--- config.mk ---
export PLATFORM = ihp-sg13g2
export DESIGN_NAME = sc_game_controller
export DESIGN_NICKNAME = d
export VERILOG_FILES = /design/src/rtl/sc_game_controller.sv
export SDC_FILE = /design/constraint.sdc
export NUM_CORES = 1
export LEC_CHECK = 0
export BUFFER_PORTS_ARGS = -buffer_cell sg13g2_buf_2
export CAP_MARGIN = 20
export CORE_MARGIN = 24
export CORE_UTILIZATION = 55
export DETAILED_ROUTE_END_ITERATION = 6
export HOLD_SLACK_MARGIN = 0.1
export PLACE_DENSITY = 0.86
export SYNTH_ARGS = -nofsm -noshare
export SYNTH_HDL_FRONTEND = slang
export SYNTH_SLANG_ARGS = --single-unit
--- constraint.sdc ---
create_clock -name SC_GAMECTRL_CLOCK_50 -period 1.5 [get_ports SC_GAMECTRL_CLOCK_50]
set_clock_uncertainty 0.05 [all_clocks]
set_input_delay 0.3 -clock SC_GAMECTRL_CLOCK_50 [delete_from_list [all_inputs] [get_ports SC_GAMECTRL_CLOCK_50]]
set_output_delay 0.3 -clock SC_GAMECTRL_CLOCK_50 [all_outputs]
set_load 0.05 [all_outputs]
--- src/rtl/sc_game_controller.sv ---
// Sequencing FSM for the 8x8 falling-piece playfield: gravity, shifts, undo, merge, load, score.
// Optional macro SC_GAMECTRL_SPEEDUP_EN shortens the gravity period as the score grows.
module sc_game_controller #(
  parameter int unsigned TICK_DIV   = 25000000,
  parameter int unsigned TICK_WIDTH = 25
) (
  input  logic       SC_GAMECTRL_CLOCK_50,
  input  logic       SC_GAMECTRL_RESET_InLow,
  input  logic       SC_GAMECTRL_start_In,
  input  logic       SC_GAMECTRL_left_In,
  input  logic       SC_GAMECTRL_right_In,
  input  logic       SC_GAMECTRL_collision_InLow,
  output logic       SC_GAMECTRL_load_Out,
  output logic       SC_GAMECTRL_down_Out,
  output logic       SC_GAMECTRL_up_Out,
  output logic       SC_GAMECTRL_left_Out,
  output logic       SC_GAMECTRL_right_Out,
  output logic       SC_GAMECTRL_merge_Out,
  output logic       SC_GAMECTRL_gameOver_Out,
  output logic [7:0] SC_GAMECTRL_score_OutBUS,
  output logic [3:0] SC_GAMECTRL_state_OutBUS
);

  typedef enum logic [3:0] {
    S_IDLE     = 4'd0,
    S_LOAD     = 4'd1,
    S_CHKLOAD  = 4'd2,
    S_WAIT     = 4'd3,
    S_MOVE     = 4'd4,
    S_CHKMOVE  = 4'd5,
    S_UNDO     = 4'd6,
    S_MERGE    = 4'd7,
    S_GAMEOVER = 4'd8
  } state_t;

  typedef enum logic [1:0] {
    MV_DOWN  = 2'd0,
    MV_LEFT  = 2'd1,
    MV_RIGHT = 2'd2
  } move_t;

  localparam logic [TICK_WIDTH-1:0] TICK_LAST = TICK_WIDTH'(TICK_DIV - 1);

  state_t                state_q, state_d;
  move_t                 move_q, move_d;
  logic                  tick_pend_q, tick_pend_d;
  logic                  left_pend_q, left_pend_d;
  logic                  right_pend_q, right_pend_d;
  logic [TICK_WIDTH-1:0] cnt_q, cnt_d, cnt_last;
  logic [7:0]            score_q, score_d;
  logic                  load_q, load_d, down_q, down_d, up_q, up_d;
  logic                  shl_q, shl_d, shr_q, shr_d, merge_q, merge_d, over_q, over_d;
  logic                  in_play, tick_evt, left_evt, right_evt;

  always_comb begin
    in_play   = (state_q != S_IDLE) && (state_q != S_GAMEOVER);
    tick_evt  = in_play && (cnt_q == cnt_last);
    left_evt  = in_play && SC_GAMECTRL_left_In;
    right_evt = in_play && SC_GAMECTRL_right_In;
    cnt_d     = '0;
    if (in_play && !tick_evt) cnt_d = cnt_q + 1'b1;
  end

`ifdef SC_GAMECTRL_SPEEDUP_EN
  logic [TICK_WIDTH-1:0] cnt_last_q, cnt_last_d;
  logic [1:0]            level;
  logic [31:0]           period_full;

  // The wrap point is only re-evaluated at a wrap, so a level change never cuts a period short.
  always_comb begin
    level       = (score_q[7:4] > 4'd3) ? 2'd3 : score_q[5:4];
    period_full = TICK_DIV >> level;
    cnt_last_d  = cnt_last_q;
    if (!in_play)      cnt_last_d = TICK_LAST;
    else if (tick_evt) cnt_last_d = TICK_WIDTH'(period_full - 32'd1);
  end

  always_ff @(posedge SC_GAMECTRL_CLOCK_50 or negedge SC_GAMECTRL_RESET_InLow) begin
    if (!SC_GAMECTRL_RESET_InLow) cnt_last_q <= TICK_LAST;
    else                          cnt_last_q <= cnt_last_d;
  end

  assign cnt_last = cnt_last_q;
`else
  assign cnt_last = TICK_LAST;
`endif

  always_comb begin
    state_d      = state_q;
    move_d       = move_q;
    score_d      = score_q;
    tick_pend_d  = tick_pend_q | tick_evt;
    left_pend_d  = left_pend_q | left_evt;
    right_pend_d = right_pend_q | right_evt;
    case (state_q)
      S_IDLE, S_GAMEOVER: begin
        if (SC_GAMECTRL_start_In) begin
          state_d = S_LOAD;
          score_d = 8'd0;
        end
      end
      S_LOAD:    state_d = S_CHKLOAD;
      S_CHKLOAD: state_d = SC_GAMECTRL_collision_InLow ? S_WAIT : S_GAMEOVER;
      S_WAIT: begin
        if (tick_pend_q) begin
          move_d  = MV_DOWN;
          state_d = S_MOVE;
        end else if (left_pend_q ^ right_pend_q) begin
          move_d  = left_pend_q ? MV_LEFT : MV_RIGHT;
          state_d = S_MOVE;
        end else if (left_pend_q && right_pend_q) begin
          left_pend_d  = left_evt;
          right_pend_d = right_evt;
        end
      end
      S_MOVE: begin
        // A fresh event in the serving cycle survives the clear.
        case (move_q)
          MV_LEFT:  left_pend_d  = left_evt;
          MV_RIGHT: right_pend_d = right_evt;
          default:  tick_pend_d  = tick_evt;
        endcase
        state_d = S_CHKMOVE;
      end
      S_CHKMOVE: state_d = SC_GAMECTRL_collision_InLow ? S_WAIT : S_UNDO;
      S_UNDO:    state_d = (move_q == MV_DOWN) ? S_MERGE : S_WAIT;
      S_MERGE: begin
        score_d = (score_q == 8'hFF) ? score_q : score_q + 8'd1;
        state_d = S_LOAD;
      end
      default: state_d = S_IDLE;
    endcase
    if (state_d == S_LOAD) begin
      tick_pend_d  = 1'b0;
      left_pend_d  = 1'b0;
      right_pend_d = 1'b0;
    end
  end

  // Command outputs are single-cycle strobes with no back-pressure; the register banks act
  // on the edge that ends each strobe, and the detector result is sampled one state later.
  always_comb begin
    load_d  = (state_d == S_LOAD);
    down_d  = (state_d == S_MOVE) && (move_d == MV_DOWN);
    up_d    = (state_d == S_UNDO) && (move_d == MV_DOWN);
    shl_d   = ((state_d == S_MOVE) && (move_d == MV_LEFT)) ||
              ((state_d == S_UNDO) && (move_d == MV_RIGHT));
    shr_d   = ((state_d == S_MOVE) && (move_d == MV_RIGHT)) ||
              ((state_d == S_UNDO) && (move_d == MV_LEFT));
    merge_d = (state_d == S_MERGE);
    over_d  = (state_d == S_GAMEOVER);
  end

  always_ff @(posedge SC_GAMECTRL_CLOCK_50 or negedge SC_GAMECTRL_RESET_InLow) begin
    if (!SC_GAMECTRL_RESET_InLow) begin
      state_q      <= S_IDLE;
      move_q       <= MV_DOWN;
      tick_pend_q  <= 1'b0;
      left_pend_q  <= 1'b0;
      right_pend_q <= 1'b0;
      cnt_q        <= '0;
      score_q      <= 8'd0;
      load_q       <= 1'b0;
      down_q       <= 1'b0;
      up_q         <= 1'b0;
      shl_q        <= 1'b0;
      shr_q        <= 1'b0;
      merge_q      <= 1'b0;
      over_q       <= 1'b0;
    end else begin
      state_q      <= state_d;
      move_q       <= move_d;
      tick_pend_q  <= tick_pend_d;
      left_pend_q  <= left_pend_d;
      right_pend_q <= right_pend_d;
      cnt_q        <= cnt_d;
      score_q      <= score_d;
      load_q       <= load_d;
      down_q       <= down_d;
      up_q         <= up_d;
      shl_q        <= shl_d;
      shr_q        <= shr_d;
      merge_q      <= merge_d;
      over_q       <= over_d;
    end
  end

  assign SC_GAMECTRL_load_Out     = load_q;
  assign SC_GAMECTRL_down_Out     = down_q;
  assign SC_GAMECTRL_up_Out       = up_q;
  assign SC_GAMECTRL_left_Out     = shl_q;
  assign SC_GAMECTRL_right_Out    = shr_q;
  assign SC_GAMECTRL_merge_Out    = merge_q;
  assign SC_GAMECTRL_gameOver_Out = over_q;
  assign SC_GAMECTRL_score_OutBUS = score_q;
  assign SC_GAMECTRL_state_OutBUS = state_q;

endmodule
==> metrics, run 1 <==
commonest non-fill, non-tap cell in the layout=dfrbpq_1; CTS Buf Count=9; CP Max Fanout=4; die area=19,000 sq um; Metal4 Usage GRT=0%; Placed Area=4732 sq um; commonest non-fill, non-tap cells in the layout=dfrbpq_1 (48), nor2_1 (39), buf_1 (26), buf_2 (25), o21ai_1 (17); CP startpoint=cnt_q[1]; Power Density=700.9 nW/um^2; Initial DRT Pass Iterations=4; Max VDD drop=0.002738 V; Die X=137.8 um; min cycle time layout=1.362 ns; f_max=734.1 MHz; crit end category=register; post-synthesis sequential area ratio=52.99%; RSZ-0062 raised after global routing=false; outcome=finished, final reports clean; design area=4877 sq um; Worst R2R Setup Slack=0.14 ns; TritonCTS clock tree=built; Reg area=2351 sq um; DP HPWL=5.257 mm; Placeable Area=7804 sq um; Sw Share=27.73%; final setup fails=0; largest family of logic cells by synthesized area=simple AND/OR/NAND/NOR gates; chip height=137.8 um; Synth Area per Inst=17.00 sq um; Leakage=205.6 nW; Critical-path top delay cell=nor4_1; CP most frequent cell=nand4_1; crit path to=cnt_q[14]; mapped cell area=4438 sq um; Tot GR Track Use=5.029%; I/O pins=25; MaxCap Viol Count=0; Max-slew headroom=87.25%; Compound-Gate Fraction of Synth Area=7.644%; Row Count=23; worst r2r src=cnt_q[1]; # diodes=0; Initial Util=56.87%; arrival time worst endpoint=1.41 ns; vias after detailed routing=1,919; H-tree depth=3; Simple-Gate Fraction of Synth Area=26.90%; gr busiest metal=Metal2; area of the multi-input gates=1925 sq um; Crit Reg-Reg Endpoint=cnt_q[14]; Clock Power Share=13.8%; critical path class=reg2reg; Slew @ Worst Pin=0.3198 ns; Hold Crit Class=in2reg; Mapped Nets=267; total grt overflow=0; reg2reg path depth=6; nets=319; number of DRC markers in iteration 0=125; Metal2 Resource Use GR=13.88%; Comb pwr share=25.6%; max-fanout violation count=0; Crit path largest cell delay=0.30 ns; clk slew on worst S/H paths=0.05 ns; #FFs+latches synth=48; hold buffer count at CTS=0; share of post-route cells with drive strength above 1=11.25%; final hold vios=0; detailed-route wire length=6.757 mm; CTS sink cnt=48; RePlAce Congestion=0.4893; # Taps=0; number of global-route vias before repair=1,885; hold slack final=0.2061 ns; WP data required=1.55 ns; post-synthesis mux area share=0%; Root Buffer=buf_4; Metal3 GRT Util=7.070%; Psw=0.9481 mW; Final period util=90.81%; register share of total power=60.6%; distinct cell type count after synthesis=27; Sum Neg Setup Slack=0 ns; fill cell count=406; area grow syn2layout=9.894%; Mapped Cells=261; CP Cell Sequence=nand4_1 -> buf_1 -> nor4_1 -> nand4_1 -> xor2_1 -> nor2_1; Port Buf Inserts=24; Worst setup SP type=register; clock tree buffer depth=2; routed vias/inst=6.170; DR DRC count=0; largest net degree at the start of global routing=9; xor and xnor area share after synthesis=8.831%; Skew-Pair Late Insertion Delay=0.23 ns; routed len/inst=21.73 um; P_int=2.470 mW; Yosys warning count=1; initial antenna violation count=0; Antenna Nets Post-Route=0; Max Slew Vio Count=0; total power=3.418 mW; first-pass GRT wire length=11.08 mm
registers in the layout, indices dropped and copies added (netlist names):
name and flops:
SC_GAMECTRL_merge_Out 1, SC_GAMECTRL_gameOver_Out 1, SC_GAMECTRL_score_OutBUS 8, right_pend_q 1, move_q 2, SC_GAMECTRL_left_Out 1, SC_GAMECTRL_down_Out 1, left_pend_q 1
SC_GAMECTRL_state_OutBUS 3, SC_GAMECTRL_load_Out 1, cnt_q 25, SC_GAMECTRL_right_Out 1, SC_GAMECTRL_up_Out 1, tick_pend_q 1
stage by stage:
step / worst slack, ns / cells / util (%)
floorplan: 0.1732 / 261 / -
global placement: 0.1573 / 300 / 60.64
detailed placement: 0.1193 / 300 / 60.64
CTS: 0.1044 / 309 / 62.31
global route: 0.02049 / 311 / 62.50
finish: 0.1378 / 311 / 62.50
timing repair:
item                                    in CTS  in global routing
endpoints found under the setup margin       0                  4
endpoints found under the hold margin        0                  0
gates resized for setup                      0                  0
setup buffers                                0                  2
synthesized netlist by cell type:
library cell | count | area share, %
and3_1 | 5 | 1.4
buf_2 | 1 | 0.20
inv_1 | 10 | 1.2
nor4_1 | 6 | 1.5
nand2_1 | 14 | 2.3
xor2_1 | 16 | 5.2
nor2_1 | 39 | 6.4
a21o_1 | 2 | 0.57
buf_8 | 2 | 1.1
or4_1 | 2 | 0.65
nand4_1 | 13 | 3.2
dfrbpq_1 | 48 | 53
nand3b_1 | 1 | 0.29
and2_1 | 5 | 1.0
nand3_1 | 12 | 2.5
or2_1 | 2 | 0.41
a21oi_1 | 12 | 2.5
and4_1 | 4 | 1.3
o21ai_1 | 17 | 3.5
a22oi_1 | 2 | 0.49
nor4_2 | 1 | 0.49
buf_1 | 7 | 1.1
nand2b_1 | 12 | 2.5
nor3_1 | 6 | 1.2
xnor2_1 | 11 | 3.6
nor2b_1 | 9 | 1.8
a221oi_1 | 2 | 0.65
routing by layer:
| layer | up-vias | routed length (um) |
|---|---|---|
| Metal2 | 850 | 4022 |
| Metal1 | 1035 | - |
| Metal3 | 31 | 2591 |
| Metal4 | 3 | 120 |
| Metal5 | - | 24 |
worst min-delay path by stage:
stage	slack, ns	cells past startpoint	end	start
floorplan	0.23	1	cnt_q[0]	cnt_q[0]
global placement	0.24	1	SC_GAMECTRL_down_Out	tick_pend_q
detailed placement	0.25	1	SC_GAMECTRL_down_Out	tick_pend_q
CTS	0.19	3	right_pend_q	SC_GAMECTRL_right_In
global route	0.19	3	left_pend_q	SC_GAMECTRL_left_In
finish	0.21	3	right_pend_q	SC_GAMECTRL_right_In
layout make-up:
class,instances,share of cell area [%]
flip-flops and latches,48,48.21
multi-input cells,193,39.47
inverters,10,1.116
repair buffers,51,8.519
clock buffers,9,2.679
power by group through the flow:
stage / registers [mW] / logic [mW] / clock network, mW
final: 2.07 / 0.874 / 0.472
after global placement: 2.09 / 0.859 / 0
after floorplan: 2.19 / 0.588 / 0
after global routing: 2.09 / 0.976 / 0.536
after detailed placement: 2.10 / 0.873 / 0
after CTS: 2.07 / 0.876 / 0.488
critical path, delay by kind of cell (launching register included):
kind	cells	cell delay, ns
flip-flops	1	0.22
AND/OR/NAND/NOR	4	0.71
buffers and inverters	1	0.12
XOR/XNOR	1	0.13
cells by family after synthesis:
| family | after synthesis |
|---|---|
| flip-flops | 48 |
| XOR/XNOR | 27 |
| buffers and inverters | 20 |
| AND/OR/NAND/NOR | 131 |
| AO/OA/AOI/OAI | 35 |
No activity file was read; power rests on OpenSTA's default activity.
==> run 2: changes to the inputs <==
--- a/config.mk
+++ b/config.mk
@@ -11,7 +11,7 @@
 export CORE_UTILIZATION = 55
 export DETAILED_ROUTE_END_ITERATION = 6
 export HOLD_SLACK_MARGIN = 0.1
-export PLACE_DENSITY = 0.86
+export PLACE_DENSITY = 0.76
 export SYNTH_ARGS = -nofsm -noshare
 export SYNTH_HDL_FRONTEND = slang
 export SYNTH_SLANG_ARGS = --single-unit
==> run 2 against run 1 <==
Net effect: power up 0.45%; via count down 0.78%; utilization up 0.49 points; setup slack worse by 0.00065 ns; critical endpoint is now cnt_q[19]; largest power group unchanged.
==> metrics, run 2 (synthesis results as in run 1) <==
MaxCap Viol Count=0 (unchanged); number of global-route vias before repair=1,948 (+3.3%); Power Density=698.6 nW/um^2 (-0.33%); Port Buf Inserts=24 (unchanged); Max VDD drop=0.005082 V (+86%); H-tree depth=3 (unchanged); number of DRC markers in iteration 0=99 (-21%); detailed-route wire length=6.661 mm (-1.4%); Sw Share=27.49% (-0.25 points); CP most frequent cell=nand4_1; DR WL Metal3=2.783 mm (+7.4%); register share of total power=60.6% (about the same); Critical-path top delay cell=nand4_1; # diodes=0 (unchanged); Placeable Area=7804 sq um (unchanged); DP HPWL=5.115 mm (-2.7%); DR DRC count=0 (unchanged); Initial Util=56.87% (unchanged); Root Buffer=buf_4; routed vias/inst=6.103 (-1.1%); hold buffer count at CTS=0 (unchanged); die area=19,000 sq um (unchanged); Hold Crit Class=in2reg; arrival time worst endpoint=1.42 ns (about the same); Max Slew Vio Count=0 (unchanged); clock tree buffer depth=2 (unchanged); Skew-Pair Late Insertion Delay=0.23 ns (about the same); TritonCTS clock tree=built; CTS sink cnt=48 (unchanged); commonest non-fill, non-tap cell in the layout=dfrbpq_1; utilization after layout=62.99% (+0.49 points); first-pass GRT wire length=11.21 mm (+1.2%); crit end category=register; Slew @ Worst Pin=0.2717 ns (-0.04805 ns); CTS Buf Count=9 (unchanged); # Taps=0 (unchanged); commonest non-fill, non-tap cells in the layout=dfrbpq_1 (48), nor2_1 (39), buf_2 (27), buf_1 (24), o21ai_1 (17); nets=320 (+0.31%); Biggest register=cnt_q; total grt overflow=0 (unchanged); vias after detailed routing=1,904 (-0.78%); Max-slew headroom=89.16% (+1.9 points); min cycle time layout=1.363 ns (+0.0006550 ns); outcome=finished, final reports clean; area grow syn2layout=10.75%; f_max=733.8 MHz (about the same); Initial DRT Pass Iterations=4 (unchanged); Clock Power Share=13.7% (about the same); Metal2 WL=3.828 mm (-4.8%); initial antenna violation count=0 (unchanged); P_int=2.490 mW (+0.79%); Final period util=90.86% (about the same); CP Max Fanout=6 (+2); RSZ-0062 raised after global routing=false; Metal4 WL=49 um (-59%); Die X=137.8 um (unchanged); Psw=0.9438 mW (-0.45%); Row Count=23 (unchanged); chip height=137.8 um (unchanged); Sum Neg Setup Slack=0 ns (unchanged); Worst setup SP type=register; critical path class=reg2reg; largest net degree at the start of global routing=9 (unchanged); total power=3.434 mW (+0.45%); share of post-route cells with drive strength above 1=12.50% (+1.2 points); CP Cell Sequence=nand4_1 -> nor4_2 -> buf_1 -> nand4_1 -> xor2_1 -> nor2_1; Largest register FFs=25 (unchanged); RePlAce Congestion=0.4747 (-3.0%); clk slew on worst S/H paths=0.04 ns (about the same); Crit path largest cell delay=0.27 ns (-0.03 ns); max-fanout violation count=0 (unchanged); Leakage=199.8 nW (-2.8%); WP data required=1.56 ns (about the same); routed len/inst=21.35 um (-1.7%); Comb pwr share=25.7% (about the same); final hold vios=0 (unchanged); Antenna Nets Post-Route=0 (unchanged); I/O pins=25 (unchanged); Tot GR Track Use=5.066% (+0.037 points); final setup fails=0 (unchanged)
run 2: cell count changes in the layout (fill, tap and decap cells not counted):
cell	delta
buf_1	-2
buf_2	+2
buf_8	+1
nor4_1	-1
nor4_2	+1
run 2: power groups by stage:
stage	clock network (mW)	logic (mW)	registers (mW)
global placement	0	0.876	2.10
CTS	0.490	0.889	2.08
finish	0.471	0.882	2.08
detailed placement	0	0.884	2.10
floorplan	0	0.588	2.19
global route	0.538	0.992	2.10
run 2: what timing repair did:
action,CTS,global route
hold endpoints to repair,0,0
resized for setup,0,1
setup endpoints to repair,0,2
setup buffers,0,0
run 2: through the flow:
stage                     instances  hold slack, ns  setup WS, ns  instance area (sq um)
after global placement          303          0.2543        0.1689                   4774
after detailed placement        303          0.2586       0.03843                   4774
after CTS                       312          0.1932       0.02169                   4904
after floorplan                 261          0.2293        0.1732                   4438
final                           312          0.2070        0.1372                   4915
after global routing            312          0.1824       0.01303                   4915
run 2: layer usage:
metal	vias up	share of wire, %	GRT usage [%]
Metal1	1037	-	-
Metal5	-	0	0
Metal3	22	42	7.729
Metal4	0	0.74	0
Metal2	845	57	13.18
run 2: final timing paths:
check | startpoint | endpoint | slack, ns | cells past startpoint
max | cnt_q[0] | cnt_q[19] | 0.14 | 6
min | SC_GAMECTRL_right_In | right_pend_q | 0.21 | 3
max reg2reg | cnt_q[0] | cnt_q[19] | 0.14 | 6
min reg2reg | cnt_q[0] | cnt_q[0] | 0.27 | 1
max in group asynchronous | SC_GAMECTRL_RESET_InLow | move_q[0] | 0.72 | 3
min in group asynchronous | SC_GAMECTRL_RESET_InLow | SC_GAMECTRL_score_OutBUS[1] | 0.27 | 1
run 2: cell type report:
type                            instances  area (sq um)
Clock buffer                            9         130.6
Fill cell                             413          2889
Timing Repair Buffer                   52         442.7
Inverter                               10         54.43
Sequential cell                        48          2351
Multi-Input combinational cell        193          1936
run 2: worst max-delay path, delay by kind of cell, from the launching register on:
| kind | cells | cell delay (ns) |
|---|---|---|
| buf+inv | 1 | 0.16 |
| flops | 1 | 0.23 |
| xor+xnor | 1 | 0.13 |
| simple gates | 4 | 0.67 |
==> run 3: changes to the inputs <==
--- a/config.mk
+++ b/config.mk
@@ -9,9 +9,11 @@
 export CAP_MARGIN = 20
 export CORE_MARGIN = 24
 export CORE_UTILIZATION = 55
+export CTS_BUF_LIST = sg13g2_buf_16
 export DETAILED_ROUTE_END_ITERATION = 6
 export HOLD_SLACK_MARGIN = 0.1
-export PLACE_DENSITY = 0.76
+export PLACE_DENSITY = 0.8
+export SETUP_SLACK_MARGIN = 0.5
 export SYNTH_ARGS = -nofsm -noshare
 export SYNTH_HDL_FRONTEND = slang
 export SYNTH_SLANG_ARGS = --single-unit
==> run 3 against run 2 <==
Net effect: sequential share of layout area down 9.3 points; register-to-register slack better by 0.095 ns; largest power group unchanged; final area rose by 27%; highest routed layer unchanged; via count is 26% higher.
==> metrics, run 3 (synthesis results as in run 1) <==
clk slew on worst S/H paths=0.02 ns (-0.02 ns); pre-CTS setup slack=0.01687 ns (-0.02156 ns); detailed-route wire length=10.13 mm (+52%); MaxCap Viol Count=0 (unchanged); area of the multi-input gates=2141 sq um (+11%); Reg area=2397 sq um (+1.9%); max-fanout violation count=0 (unchanged); Port Buf Inserts=24 (unchanged); Initial DRT Pass Iterations=4 (unchanged); Max Slew Vio Count=0 (unchanged); TritonCTS clock tree=built; DP HPWL=5.302 mm (+3.7%); area grow syn2layout=40.11%; final setup fails=0 (unchanged); CP Cell Sequence=nand4_1 -> nor4_2 -> buf_2 -> buf_2 -> buf_1 -> nand2_2 -> xor2_1 -> nor2_2; largest net degree at the start of global routing=9 (unchanged); arrival time worst endpoint=1.26 ns (-0.16 ns); RSZ-0062 raised after global routing=true; Max-slew headroom=91.22% (+2.1 points); CP Max Fanout=7 (+1); Skew-Pair Late Insertion Delay=0.16 ns (-0.07 ns); routed len/inst=26.60 um (+25%); critical path class=reg2reg; number of DRC markers in iteration 0=216 (+120%); Critical-path top delay cell=dfrbpq_1; Hold Crit Class=reg2reg; CP delay by family, top=simple AND/OR/NAND/NOR gates; vias after detailed routing=2,393 (+26%); Placed Area=4841 sq um (+1.4%); Worst setup SP type=register; Final period util=84.52% (-6.3 points); Worst R2R Setup Slack=0.23 ns (+0.10 ns); design area=6218 sq um (+27%); share of post-route cells with drive strength above 1=36.22% (+24 points); routed vias/inst=6.281 (+2.9%); Max VDD drop=0.008398 V (+65%); CP Buf/Inv Count=3 (+2); # diodes=0 (unchanged); Antenna Nets Post-Route=0 (unchanged); CTS sink cnt=48 (unchanged); Leakage=159.3 nW (-20%); setup ws final=0.2322 ns (+0.09500 ns); final hold vios=0 (unchanged); RePlAce Congestion=0.4894 (+3.1%); Sum Neg Setup Slack=0 ns (unchanged); DR WL Metal3=3.566 mm (+28%); WP data required=1.49 ns (-0.07 ns); clock tree buffer depth=2 (unchanged); nets=382 (+19%); utilization after layout=79.68% (+17 points); crit end category=register; number of global-route vias before repair=2,143 (+10%); CTS Buf Count=9 (unchanged); die area=19,000 sq um (unchanged); first-pass GRT wire length=13.47 mm (+20%); hold slack final=0.2690 ns (+0.06195 ns); Slew @ Worst Pin=0.2202 ns (-0.05152 ns); Placeable Area=7804 sq um (unchanged); Largest register FFs=25 (unchanged); f_max=788.7 MHz (+7.5%); commonest non-fill, non-tap cell in the layout=buf_1; Row Count=23 (unchanged); H-tree depth=3 (unchanged); fill cell count=277 (-33%); hold buffer count at CTS=0 (unchanged); Power Density=804.0 nW/um^2 (+15%); commonest non-fill, non-tap cells in the layout=buf_1 (59), buf_2 (38), dfrbpq_2 (25), dfrbpq_1 (23), nor2_2 (20); DR DRC count=0 (unchanged); total grt overflow=0 (unchanged); Die X=137.8 um (unchanged); min cycle time layout=1.268 ns (-0.09501 ns); CP most frequent cell=buf_2; I/O pins=25 (unchanged); Root Buffer=buf_16; Crit path largest cell delay=0.22 ns (-0.05 ns); # Taps=0 (unchanged); Initial Util=56.87% (unchanged); outcome=finished, final reports clean; Metal2 WL=5.923 mm (+55%); Metal4 WL=644 um (+1200%); initial antenna violation count=0 (unchanged); Biggest register=cnt_q; chip height=137.8 um (unchanged); Tot GR Track Use=6.163% (+1.1 points)
[run 3: layout make-up]
type,instances,share of cell area [%]
Sequential cell,48,38.55
Multi-Input combinational cell,193,34.43
Timing Repair Buffer,114,18.94
Clock buffer,9,6.566
Inverter,10,0.9046
Clock inverter,7,0.6128
[run 3: path summary, 6_finish.rpt]
| path | cells after the start | start | to |
|---|---|---|---|
| max in group asynchronous | 3 | SC_GAMECTRL_RESET_InLow | cnt_q[13] |
| max | 8 | cnt_q[4] | cnt_q[17] |
| min | 2 | cnt_q[24] | cnt_q[24] |
| min in group asynchronous | 1 | SC_GAMECTRL_RESET_InLow | SC_GAMECTRL_merge_Out |
| min reg2reg | 2 | cnt_q[24] | cnt_q[24] |
| max reg2reg | 8 | cnt_q[4] | cnt_q[17] |
[run 3: timing repair]
item / in CTS / in global routing
resized for setup: 43 / 40
setup endpoints to repair: 47 / 48
pin swaps: 28 / 36
setup buffers: 49 / 18
[run 3: routing by layer]
metal / up-vias / global-route usage (%) / part of all wire [%]
Metal5: - / 0 / 0
Metal3: 99 / 8.480 / 35
Metal2: 1118 / 17.24 / 58
Metal1: 1176 / - / -
Metal4: 0 / 0 / 6.4
[run 3: power by group]
group / total [mW] / switching [mW] / internal (mW)
Combinational: 1.61 / 0.850 / 0.757
Sequential: 2.11 / 0.123 / 1.98
Clock: 1.29 / 0.401 / 0.886
[run 3: tightest hold or removal path: stages (launching register included)]
cell      delay [ns]
dfrbpq_1        0.18
xnor2_1         0.08
nor2_1          0.03
[run 3: metrics by stage]
| stage | std cells | power, mW |
|---|---|---|
| after floorplan | 261 | 3.005 |
| after global placement | 298 | 3.019 |
| after detailed placement | 298 | 3.041 |
| after CTS | 363 | 4.721 |
| after global routing | 381 | 5.172 |
| final | 381 | 4.999 |
